$ cat src/rtl/mul_div_unit.sv
// Multicycle signed multiply (radix-2 Booth) / divide (restoring) engine for the Y/bus_out -> Z path.
// Latency: start sampled at edge k -> done and z outputs valid in the cycle after edge k+34, data independent.
// Backpressure: none; start is taken only in IDLE, ignored otherwise (not queued); clear aborts at once.
module mul_div_unit #(
   parameter int WIDTH = 32
) (
   input  logic             clock,
   input  logic             clear,
   input  logic             start,
   input  logic             op,
   input  logic [WIDTH-1:0] operand_a,
   input  logic [WIDTH-1:0] operand_b,
   output logic             busy,
   output logic             done,
   output logic             div_by_zero,
   output logic [WIDTH-1:0] z_high,
   output logic [WIDTH-1:0] z_low
);

   localparam int CW = $clog2(WIDTH) + 1;
   localparam int AW = 2 * WIDTH + 1;

   typedef enum logic [1:0] {
      IDLE = 2'd0,
      RUN  = 2'd1,
      FIX  = 2'd2,
      DONE = 2'd3
   } state_t;

   state_t           state_q, state_d;
   logic [CW-1:0]    cnt_q, cnt_d;
   // Shared accumulator.
   // Multiply: {A[2W:W+1], Q[W:1], q-1[0]}.
   // Divide:   {R[2W:W], Q[W-1:0]}.
   // After FIX both ops leave {z_high, z_low, 1'b0} here.
   logic [AW-1:0]    acc_q, acc_d;
   logic [WIDTH-1:0] m_q, m_d;      // multiplicand, or divisor magnitude
   logic [WIDTH-1:0] a_q, a_d;      // raw dividend, returned as remainder on divide-by-zero
   logic             op_q, op_d;
   logic             sa_q, sa_d;    // dividend sign
   logic             sb_q, sb_d;    // divisor sign
   logic             bz_q, bz_d;    // divisor was zero
   logic             busy_q, busy_d;
   logic             done_q, done_d;
   logic             dbz_q, dbz_d;
   logic [WIDTH-1:0] zh_q, zh_d;
   logic [WIDTH-1:0] zl_q, zl_d;

   // Next-state, datapath iteration and output-register loads.
   always_comb begin
      logic [WIDTH:0]   a_ext;
      logic [WIDTH:0]   m_ext;
      logic [WIDTH:0]   booth_sum;
      logic [WIDTH:0]   r_sh;
      logic [WIDTH:0]   trial;
      logic [WIDTH-1:0] q_mag;
      logic [WIDTH-1:0] r_mag;
      logic [WIDTH-1:0] q_fix;
      logic [WIDTH-1:0] r_fix;

      state_d   = state_q;
      cnt_d     = cnt_q;
      acc_d     = acc_q;
      m_d       = m_q;
      a_d       = a_q;
      op_d      = op_q;
      sa_d      = sa_q;
      sb_d      = sb_q;
      bz_d      = bz_q;
      done_d    = 1'b0;
      dbz_d     = dbz_q;
      zh_d      = zh_q;
      zl_d      = zl_q;

      // Booth step: sign-extend A and M to WIDTH+1 so the add or subtract can never
      // overflow (matters when M is the most negative value), then shift.
      a_ext     = {acc_q[AW-1], acc_q[AW-1:WIDTH+1]};
      m_ext     = {m_q[WIDTH-1], m_q};
      booth_sum = a_ext;
      case (acc_q[1:0])
         2'b01:   booth_sum = a_ext + m_ext;
         2'b10:   booth_sum = a_ext - m_ext;
         default: booth_sum = a_ext;
      endcase

      // Restoring step: shift remainder left, pull in the next dividend bit and trial-subtract.
      r_sh  = {acc_q[2*WIDTH-1:WIDTH], acc_q[WIDTH-1]};
      trial = r_sh - {1'b0, m_q};

      // Sign correction on the magnitude results.
      q_mag = acc_q[WIDTH-1:0];
      r_mag = acc_q[2*WIDTH-1:WIDTH];
      q_fix = (sa_q ^ sb_q) ? -q_mag : q_mag;
      r_fix = sa_q ? -r_mag : r_mag;
      if (bz_q) begin
         q_fix = '1;
         r_fix = a_q;
      end

      case (state_q)
         IDLE: begin
            if (start) begin
               op_d  = op;
               a_d   = operand_a;
               sa_d  = operand_a[WIDTH-1];
               sb_d  = operand_b[WIDTH-1];
               bz_d  = (operand_b == '0);
               cnt_d = CW'(WIDTH);
               if (!op) begin
                  m_d   = operand_b;
                  acc_d = {{WIDTH{1'b0}}, operand_a, 1'b0};
               end else begin
                  // Negating 0x80000000 yields the same bits, read as unsigned 2^31.
                  m_d   = operand_b[WIDTH-1] ? -operand_b : operand_b;
                  acc_d = {{(WIDTH+1){1'b0}},
                           (operand_a[WIDTH-1] ? -operand_a : operand_a)};
               end
               state_d = RUN;
            end
         end
         RUN: begin
            if (!op_q) begin
               acc_d = {booth_sum, acc_q[WIDTH:1]};
            end else if (trial[WIDTH]) begin
               acc_d = {r_sh, acc_q[WIDTH-2:0], 1'b0};
            end else begin
               acc_d = {trial, acc_q[WIDTH-2:0], 1'b1};
            end
            cnt_d = cnt_q - 1'b1;
            if (cnt_q == CW'(1)) begin
               state_d = FIX;
            end
         end
         FIX: begin
            if (op_q) begin
               acc_d = {r_fix, q_fix, 1'b0};
            end
            state_d = DONE;
         end
         DONE: begin
            zh_d    = acc_q[AW-1:WIDTH+1];
            zl_d    = acc_q[WIDTH:1];
            dbz_d   = op_q & bz_q;
            done_d  = 1'b1;
            state_d = IDLE;
         end
         default: state_d = IDLE;
      endcase

      busy_d = (state_d == RUN) || (state_d == FIX);
   end

   // State and output registers; clear overrides everything, including start.
   always_ff @(posedge clock) begin
      if (clear) begin
         state_q <= IDLE;
         cnt_q   <= '0;
         acc_q   <= '0;
         m_q     <= '0;
         a_q     <= '0;
         op_q    <= 1'b0;
         sa_q    <= 1'b0;
         sb_q    <= 1'b0;
         bz_q    <= 1'b0;
         busy_q  <= 1'b0;
         done_q  <= 1'b0;
         dbz_q   <= 1'b0;
         zh_q    <= '0;
         zl_q    <= '0;
      end else begin
         state_q <= state_d;
         cnt_q   <= cnt_d;
         acc_q   <= acc_d;
         m_q     <= m_d;
         a_q     <= a_d;
         op_q    <= op_d;
         sa_q    <= sa_d;
         sb_q    <= sb_d;
         bz_q    <= bz_d;
         busy_q  <= busy_d;
         done_q  <= done_d;
         dbz_q   <= dbz_d;
         zh_q    <= zh_d;
         zl_q    <= zl_d;
      end
   end

   assign busy        = busy_q;
   assign done        = done_q;
   assign div_by_zero = dbz_q;
   assign z_high      = zh_q;
   assign z_low       = zl_q;

endmodule

$ cat config.mk
export PLATFORM = ihp-sg13g2
export DESIGN_NAME = mul_div_unit
export DESIGN_NICKNAME = d
export VERILOG_FILES = /design/src/rtl/mul_div_unit.sv
export SDC_FILE = /design/constraint.sdc
export NUM_CORES = 1
export LEC_CHECK = 0
export BUFFER_PORTS_ARGS = -buffer_cell sg13g2_buf_4
export CORE_MARGIN = 18
export CORE_UTILIZATION = 55
export DETAILED_ROUTE_END_ITERATION = 10
export PLACE_DENSITY = 0.87
export SYNTH_ARGS = -nofsm -noshare
export SYNTH_HDL_FRONTEND = slang
export SYNTH_SLANG_ARGS = --single-unit
$ cat constraint.sdc
create_clock -name clock -period 3 [get_ports clock]
set_input_delay 0.15 -clock clock [delete_from_list [all_inputs] [get_ports clock]]
set_output_delay 0.15 -clock clock [all_outputs]
set_load 0.01 [all_outputs]
# ---- Word level (Yosys, flattened, before mapping)
# Index checks and enable logic that the tools add are counted.
dict set report totals {
  regBits 208
  elab_cells 65
  in_bits 68
}
dict set report op_classes {
  eq_ne 11
  reduce_logical 9
  mux 20
  add_sub_neg 8
  bitwise_logic 2
}
# cell n
set op_table {}
lappend op_table {{$mux 65} 4}
lappend op_table {{$mux 32} 7}
lappend op_table {{$pmux 65 s3} 1}
lappend op_table {{$neg 32->32} 4}
lappend op_table {{$pmux 33 s2} 1}
lappend op_table {{$add 32x32->33} 1}
lappend op_table {{$mux 33} 1}
lappend op_table {{$sub 32x32->33} 1}
lappend op_table {{$sub 33x32->33} 1}
lappend op_table {{$logic_not 32->1} 1}
lappend op_table {{$pmux 6 s2} 1}
lappend op_table {{$eq 2x2->1 const B} 4}
lappend op_table {{$pmux 2 s4} 1}
lappend op_table {{$eq 2x1->1 const B} 3}
lappend op_table {{$eq 6x1->1 const B} 1}
lappend op_table {{$mux 6} 1}
lappend op_table {{$sub 6x1->6 const B} 1}
lappend op_table {{$mux 2} 2}
lappend op_table {{$ne 2x2->1 const B} 2}
lappend op_table {{$ne 4x2->1 const B} 1}
lappend op_table {{$reduce_and 2->1} 2}
lappend op_table {{$reduce_and 4->1} 1}
lappend op_table {{$reduce_and 3->1} 1}
lappend op_table {{$reduce_bool 3->1} 1}
lappend op_table {{other kinds (6)} 6}

# ---- Longest topological paths before layout
# Gate-level depths: netlist of run 1.
dict set report logic_depth {
  ltp_word 5
  mapped_depth 25
  depth_no_buf 17
}

# ---- Worst setup path after synthesis of run 1
# Ideal clock, no wire load.
dict set report synth_timing {
  path_type {register to register}
  startpoint {register m_q[1]}
  endpoint {register acc_q[62]}
  arrival_time_ps 2895
  t_required_ps 2873
  setup_ps 127
  slack_ps -22
  stages_incl_launch_ff 24
  period_less_slack_ps 3022
  path_cell_list {dfrbpq_1 -> buf_8 -> or4_1 -> buf_1 -> or4_1 -> o21ai_1 -> mux2_1 -> a22oi_1 -> buf_1 -> nand2_1 -> a221oi_1 -> o21ai_1 -> a21o_2 -> buf_8 -> nand4_1 -> and4_1 -> buf_4 -> a21o_1 -> buf_2 -> a221oi_1 -> nor3_1 -> mux2_1 -> xnor2_1 -> o21ai_1}
}
dict set report synth_via {
  elab_chain_len 4
  elab_cells_between_ends 7
  cone_classes {3 x add/sub; 4 x mux}
}
# element line
set synth_lines {}
lappend synth_lines {{start: declaration} 37} ;# logic [WIDTH-1:0] m_q, m_d;
lappend synth_lines {{start signal: assignment} 174} ;# m_q <= m_d;
lappend synth_lines {{$sub 32x32->33, or another cell as far along} 82} ;# 2'b10: booth_sum = a_ext - m_ext;
lappend synth_lines {{$pmux 33 s2 or $mux 65 (tied branches)} {80, 124}}
lappend synth_lines {{$mux 65 *} 122} ;# if (!op_q) begin
lappend synth_lines {{$pmux 65 s3 *} 100} ;# case (state_q)
lappend synth_lines {{end signal: assignment} 158} ;# acc_q <= '0;
lappend synth_lines {{end signal: assignment} 173} ;# acc_q <= acc_d;
lappend synth_lines {{end: declaration} 36} ;# logic [AW-1:0] acc_q, acc_d;
# Mark *: on every way between the ends. The rest lies on a longest branch, timed or not.
# A chain may end at the register's enable or synchronous reset.

# ---- Worst setup path in the final report of run 1
dict set report layout_timing {
  startpoint {register m_q[3]}
  endpoint {register acc_q[42]}
}
# The elaborated chain is that of the path after synthesis.

==> run summary, run 1 <==
Tapcell Cnt = 0
Area contributors post-synth = dfrbpq_1 (30%), a21oi_1 (8.4%), nand2_1 (8.3%)
Syn avg cell area = 12.4 sq um
CTS sink count = 207
Remaining antenna violation count = 0
RSZ-0062 raised after global routing = yes
Synthesized area = 0.0343 sq mm
Final wirelength = 94.1 mm
CP dominant cell by count = buf_1
Sequential area share after synthesis = 29.5%
Ys Warns = 1
Clock Latency Late Sink = 0.32 ns
Share of cells above drive strength 1 = 9.78%
Max-Cap Viols = 0
Worst EP required = 3.17 ns
P&R area growth vs syn = 19.3%
Post-Place Cells = 3201
Relative slew slack = 75.5%
Leak = 1520 nW
Routed length per instance = 28.2 um
Biggest cell delay along the critical path = 0.23 ns
Pins over their fanout limit = 0
Htree depth = 2
Final period utilization = 116%
Post-layout worst setup margin = -0.477 ns
Row cnt = 65
Slowest-stage cell, CP = nor4_2
Mapped Cells = 2776
Worst hold path type = in2reg
Cell variety after synth = 38
Total power = 9.60 mW
CTS Buf Count = 31
Worst endpoint data arrival time = 3.65 ns
Core area = 0.0612 sq mm
Prevailing post-synth register cell = dfrbpq_1
Die H = 286 um
Post-synth top area share = 29.5%
Ports = 135
FMAX = 288 MHz
GRT Total Usage = 14.3%
Clock Path Buffers = 3
Commonest cells in the synthesized netlist = nand2_1 (391), a21oi_1 (316), o21ai_1 (282), nor2_1 (279), buf_1 (275)
Antenna Cells = 0
#FFs+latches synth = 207
Chip width = 286 um
1st-iter DRT viols = 2242
Largest net degree at the start of global routing = 9
Setup CP Type = reg2reg
CTS root buffer = buf_8
Count leader, synth = nand2_1
Die ar. = 0.0817 sq mm
Min Tclk post-route = 3.48 ns
Vias per std cell = 6.73
Layout Cells excl Fill = 3334
Hold WS = 0.0343 ns
Setup crit end kind = register
Peak supply drop = 0.00868 V
Initial DRT Pass Iterations = 5
Port Buffers = 134
Pre-CTS WS = -0.265 ns
Worst slew pin tran = 0.615 ns
CTS clk-pin slew, worst paths = 0.03 ns
Crit path launch type = register
Grt total ovfl = 0
Pins over their slew limit = 0
Gpl congestion = 0.564
Global-route wire length before repair = 141 mm
Crit-path max FO = 7
Via count = 22400
Clock Skews = 0.0135 ns
Vias in the first global route = 20400
Starting Density = 56.1%
DPL Wire Length = 71.3 mm
# DRC = 0
Failing checks = setup timing
Cell Pwr Density = 235 mW/mm^2
Synth area leader = dfrbpq_1
# setup viols final = 34
Status = complete, but fails checks
Layout Nets = 3401
Initial antenna violation count = 0
TritonCTS clock tree = built
Hold Violations, Final = 0
critical path: cells and delay by family, from the launching register on:
| family | cells | cell delay (ns) |
|---|---|---|
| buf+inv | 14 | 1.22 |
| simple gates | 6 | 0.83 |
| compound gates | 5 | 0.70 |
| xor+xnor | 3 | 0.35 |
| flops | 1 | 0.20 |
state kept, by name (all words and copies together), names as in the netlist:
| register | flops |
|---|---|
| acc_q | 65 |
| z_low | 32 |
| div_by_zero | 1 |
| bz_q | 1 |
| a_q | 32 |
| sb_q | 1 |
| m_q | 32 |
| op_q | 1 |
| cnt_q | 6 |
| busy | 1 |
| state_q | 2 |
| z_high | 32 |
| done | 1 |
per-stage QoR:
step	cell area [sq um]	util (%)	setup TNS (ns)
floorplan	35800	-	0
global placement	38200	62.4	-0.653
detailed placement	38200	62.4	-4.61
CTS	40200	65.8	-1.15
global route	40900	66.9	-14.18
finish	40900	66.9	-9.62
area by class of cell:
class / count / area (sq um)
clock buffer: 33 / 1390
clock inverter: 1 / 5.44
fill: 3004 / 20300
inverter: 103 / 572
multi-input combinational: 2097 / 20800
sequential: 207 / 10100
tie: 207 / 1500
timing repair buffer: 686 / 6520
routing by layer:
metal	track usage (%)	part of all wire, %	wire (um)
Metal2	35.4	45	42400
Metal3	21.3	41	38400
Metal4	2.27	14	12800
Metal5	0.0465	0.56	528
worst paths after layout:
| check | start | depth (start not counted) | slack [ns] | to |
|---|---|---|---|---|
| setup reg to reg | m_q[3] | 28 | -0.48 | acc_q[42] |
| setup / recovery | m_q[3] | 28 | -0.48 | acc_q[42] |
| hold reg to reg | z_low[2] | 2 | 0.30 | z_low[2] |
| hold / removal | operand_a[15] | 3 | 0.03 | a_q[15] |
kinds of logic after synthesis:
| logic type | after synthesis | synth area share [%] |
|---|---|---|
| AND/OR/NAND/NOR | 1090 | 26.8 |
| AO/OA/AOI/OAI | 761 | 22.0 |
| buffers and inverters | 471 | 10.8 |
| XOR/XNOR | 211 | 8.92 |
| flip-flops | 207 | 29.5 |
| multiplexers | 35 | 1.85 |
| other | 1 | 0.0211 |
where the power goes:
| group | switching (mW) | internal [mW] |
|---|---|---|
| logic | 1.82 | 1.31 |
| registers | 0.152 | 3.96 |
| clock network | 0.883 | 1.47 |
| total | 2.86 | 6.74 |
cell usage in the layout, fill, tap and decap left out, types with 11 or more instances in the layout:
cell type    n
xnor2_1    160
and2_1      43
nor2_2      13
or2_1       29
nand3b_1    11
inv_1       98
nor4_2      15
a22oi_1     48
buf_2       39
or4_1       15
nor2b_1     27
xor2_1      51
buf_4      140
dfrbpq_1   203
o21ai_1    282
buf_16      32
nand3_1     61
a21oi_2     15
nand2_1    387
nor3_1      71
buf_1      484
nor2_1     267
tiehi      207
mux2_1      35
a21o_1      27
nand4_1     28
a221oi_1    85
nand2b_1    43
and3_1      21
a21oi_1    302
nor3_2      22
buf_8       23
what timing repair did:
action                     4_1_cts  5_1_grt
gates resized for setup         51       56
hold endpoints to repair         1        0
hold buffers                     1        0
setup buffers                   56       57
setup endpoints to repair       34       37
pin swaps                       89       69
Power figures use the tool's default switching activity.
==> run 2, diff against run 1 <==
Settings changed: REMOVE_ABC_BUFFERS set to 1.
==> run summary, run 2 (synthesis results as in run 1) <==
Status = complete, but fails checks
Failing checks = setup timing
P&R area growth vs syn = 19.0%
Die ar. = 0.0817 sq mm
Final wirelength = 93.5 mm
Number of flip-flops in the largest register = 65
CTS root buffer = buf_8
Min Tclk post-route = 3.34 ns
Largest net degree at the start of global routing = 9
Ports = 135
Dpl cell area = 0.0378 sq mm
CTS clk-pin slew, worst paths = 0.03 ns
Design Area, Final = 0.0408 sq mm
Most common cell after layout, fill and taps aside = buf_1
Core area = 0.0612 sq mm
Antenna Cells = 0
RSZ-0062 raised after global routing = yes
Relative slew slack = 80.5%
Post-layout worst setup margin = -0.343 ns
Share of cells above drive strength 1 = 9.94%
Peak supply drop = 0.00767 V
Clock Skews = 0.0185 ns
Worst endpoint data arrival time = 3.53 ns
R2r worst-path depth = 25
Clock Path Buffers = 3
Pins over their slew limit = 0
Leak = 1540 nW
Initial DRT Pass Iterations = 5
Vias per std cell = 6.73
Metal4 Wirelength = 12.9 mm
Tapcell Cnt = 0
Gpl congestion = 0.541
Htree depth = 2
# DRC = 0
Crit path launch type = register
1st-iter DRT viols = 2199
Clock Latency Late Sink = 0.32 ns
Setup TNS = -9.04 ns
CTS sink count = 207
Die H = 286 um
Worst hold path type = in2reg
Chip width = 286 um
Total power = 9.59 mW
Hold Violations, Final = 0
Metal3 routed WL = 37.4 mm
Pins over their fanout limit = 0
Crit-path max FO = 8
Hold path cells = 3
Largest reg by FF count = acc_q
Routed length per instance = 28.1 um
Remaining antenna violation count = 0
Global-route wire length before repair = 141 mm
Hold WS = 0.0266 ns
Grt total ovfl = 0
TritonCTS clock tree = built
Row cnt = 65
FMAX = 299 MHz
WL Metal2 = 42.6 mm
Worst slew pin tran = 0.488 ns
Starting Density = 56.1%
GRT Total Usage = 14.3%
# setup viols final = 34
Pre-CTS WS = -0.203 ns
DPL Wire Length = 70.5 mm
Via count = 22400
Commonest cells after routing, fill and taps aside = buf_1 (476), nand2_1 (387), a21oi_1 (301), o21ai_1 (282), nor2_1 (266)
Max-Cap Viols = 0
Setup crit end kind = register
Final period utilization = 111%
Layout Nets = 3397
Port Buffers = 134
Worst EP required = 3.19 ns
CTS Buf Count = 31
Vias in the first global route = 20500
Initial antenna violation count = 0
Setup CP Type = reg2reg
Cell Pwr Density = 235 mW/mm^2
[run 2: what timing repair did]
item | 4_1_cts | 5_1_grt
setup endpoints to repair | 34 | 40
resized for setup | 50 | 53
hold buffers | 1 | 0
pin swaps | 85 | 54
setup buffers | 101 | 41
hold endpoints to repair | 1 | 0
[run 2: final timing paths]
kind           startpoint         end  slack [ns]
max reg2reg        m_q[2]   acc_q[37]       -0.34
max                m_q[2]   acc_q[37]       -0.34
min reg2reg    z_high[31]  z_high[31]        0.30
min          operand_a[2]      a_q[2]        0.03
[run 2: stage by stage]
step | std cells | utilization (%)
final | 3330 | 66.7
after detailed placement | 3161 | 61.8
after floorplan | 2614 | -
after global routing | 3330 | 66.7
after global placement | 3161 | 61.8
after CTS | 3293 | 65.8
[run 2: worst max-delay path: stages, from the launching register on]
cell	delay [ns]
dfrbpq_2	0.20
nor2b_2	0.15
nor3_2	0.07
o21ai_1	0.17
buf_1	0.11
nand3_1	0.09
a22oi_1	0.20
a221oi_1	0.16
buf_2	0.13
nor4_2	0.15
nor4_2	0.08
nor3_2	0.16
o21ai_1	0.10
buf_2	0.13
nand3_1	0.09
buf_1	0.10
and4_1	0.17
a22oi_1	0.12
nor4_2	0.16
buf_4	0.16
buf_16	0.09
buf_2	0.08
buf_8	0.07
nor2_1	0.04
xnor2_1	0.12
a21oi_2	0.10
[run 2: cell type report]
class,instances,area (sq um)
Clock buffer,33,1390
Clock inverter,1,5.44
Fill cell,2936,20400
Inverter,103,573
Multi-Input combinational cell,2097,20800
Sequential cell,207,10100
Tie cell,207,1500
Timing Repair Buffer,682,6420
[run 2: layer usage]
| metal | share of wire, % | up-vias | GRT usage, % |
|---|---|---|---|
| Metal1 | - | 10400 | - |
| Metal2 | 46 | 10100 | 36.1 |
| Metal3 | 40 | 1881 | 20.7 |
| Metal4 | 14 | 73 | 2.33 |
| Metal5 | 0.58 | - | 0.0719 |
[run 2: report_power, final]
group / switching [mW] / internal [mW] / total, mW
clock: 0.869 / 1.47 / 2.34
combinational: 1.80 / 1.34 / 3.14
sequential: 0.154 / 3.96 / 4.11
total: 2.83 / 6.76 / 9.59
==> run 3, diff against run 2 <==
Settings changed: BUFFER_PORTS_ARGS -buffer_cell sg13g2_buf_4 to -buffer_cell sg13g2_buf_2.
==> run summary, run 3 (synthesis results as in run 1) <==
Worst reg2reg startpoint = m_q[2]
# setup viols final = 34
Cell Chain, Critical Path = buf_8 -> nor4_2 -> nand4_1 -> buf_2 -> or3_1 -> a221oi_1 -> xnor2_1 -> buf_2 -> nor4_2 -> a221oi_1 -> buf_2 -> o21ai_1 -> a21o_2 -> nand4_1 -> and4_2 -> o21ai_1 -> a21oi_1 -> nor3_2 -> mux2_1 -> nand4_1 -> a221oi_1
Total power = 9.63 mW
Commonest cells after routing, fill and taps aside = buf_1 (484), nand2_1 (387), a21oi_1 (304), o21ai_1 (282), nor2_1 (264)
Initial antenna violation count = 0
Port Buffers = 134
Setup TNS = -8.20 ns
Worst reg-to-reg setup slack = -0.43 ns
Starting Density = 56.1%
1st-iter DRT viols = 2103
Fin util = 65.6%
Fillers = 3105
Row cnt = 65
Chip width = 286 um
Setup crit end kind = register
Worst EP required = 3.16 ns
CTS clk-pin slew, worst paths = 0.03 ns
Cell Pwr Density = 240 mW/mm^2
Relative slew slack = 63.8%
FMAX = 292 MHz
Vias in the first global route = 20700
Family with the most delay on the worst path = simple AND/OR/NAND/NOR gates
Status = complete, but fails checks
Hold-fix buffers, CTS = 0
Via count = 22500
Pins over their slew limit = 0
Die ar. = 0.0817 sq mm
Ports = 135
CTS sink count = 207
Tapcell Cnt = 0
Setup crit start = m_q[2]
Clock Path Buffers = 3
Most common cell after layout, fill and taps aside = buf_1
Share of cells above drive strength 1 = 9.72%
Post-Place Cells = 3186
Slowest-stage cell, CP = nor4_2
Number of flip-flops in the largest register = 65
Core area = 0.0612 sq mm
Global-route wire length before repair = 141 mm
Largest net degree at the start of global routing = 9
Leak = 1540 nW
P&R area growth vs syn = 17.0%
Final wirelength = 94.2 mm
Layout Cells excl Fill = 3335
Design Area, Final = 0.0402 sq mm
WL Metal2 = 42.0 mm
Peak supply drop = 0.00748 V
Grt total ovfl = 0
Remaining antenna violation count = 0
Pins over their fanout limit = 0
Die H = 286 um
Clock Skews = 0.0145 ns
Clock Latency Late Sink = 0.32 ns
RSZ-0062 raised after global routing = yes
Hold_sp = operand_a[25]
Htree depth = 2
Antenna Cells = 0
Min Tclk post-route = 3.43 ns
Failing checks = setup timing
# DRC = 0
Biggest cell delay along the critical path = 0.22 ns
Metal4 Wirelength = 13.6 mm
Vias per std cell = 6.74
TritonCTS clock tree = built
Max-Cap Viols = 0
Metal3 routed WL = 38.2 mm
Hold Violations, Final = 0
Crit path launch type = register
Worst hold path type = in2reg
Initial DRT Pass Iterations = 5
Gpl congestion = 0.557
Worst endpoint data arrival time = 3.59 ns
Final period utilization = 114%
CTS Buf Count = 31
Setup CP Type = reg2reg
Dpl cell area = 0.0373 sq mm
Post-layout worst setup margin = -0.427 ns
Worst slew pin tran = 0.909 ns
GRT Total Usage = 14.4%
Routed length per instance = 28.2 um
Largest reg by FF count = acc_q
Crit-path max FO = 5
Worst path bufs/invs = 4
Layout Nets = 3402
CTS root buffer = buf_8
DPL Wire Length = 70.9 mm
[run 3: final timing paths]
kind	endpoint	depth (start not counted)
worst max-delay path	acc_q[58]	21
worst min-delay path	a_q[25]	3
worst max register to register	acc_q[58]	21
worst min register to register	z_low[25]	2
[run 3: final cells by class]
cell class	count	area (sq um)	share of cell area, %
clock buffers	33	1390	3.45
repair buffers	687	5790	14.4
multi-input cells	2097	20800	51.7
tie cells	207	1500	3.74
inverters	103	573	1.43
clock inverters	1	5.44	0.0135
flip-flops and latches	207	10100	25.3
[run 3: worst min-delay path: stages]
cell	delay (ns)
buf_2	0.08
nand2_1	0.04
a21oi_1	0.05
[run 3: routing by layer]
layer   up-vias  global-route usage [%]  part of all wire (%)
Metal4       51                    2.63                    14
Metal2    10100                    35.6                    45
Metal3     1922                    21.2                    41
Metal1    10400                       -                     -
Metal5        -                       0                  0.39
[run 3: power by group]
| part | switching [mW] | internal [mW] | total [mW] |
|---|---|---|---|
| registers | 0.147 | 3.96 | 4.10 |
| logic | 1.84 | 1.34 | 3.18 |
| clock network | 0.870 | 1.47 | 2.34 |
| total | 2.86 | 6.77 | 9.63 |
[run 3: through the flow]
step | hold WS, ns | setup slack (ns)
finish | 0.0523 | -0.427
global route | 0.0278 | -0.557
CTS | 0.0236 | -0.0886
detailed placement | 0.288 | -0.237
global placement | 0.286 | -0.0886
floorplan | 0.203 | -0.774
[run 3: repair_timing]
action                                  4_1_cts  5_1_grt
endpoints found under the setup margin       32       38
resized for setup                            45       59
setup buffers                                95       40
pin swaps                                    60       83
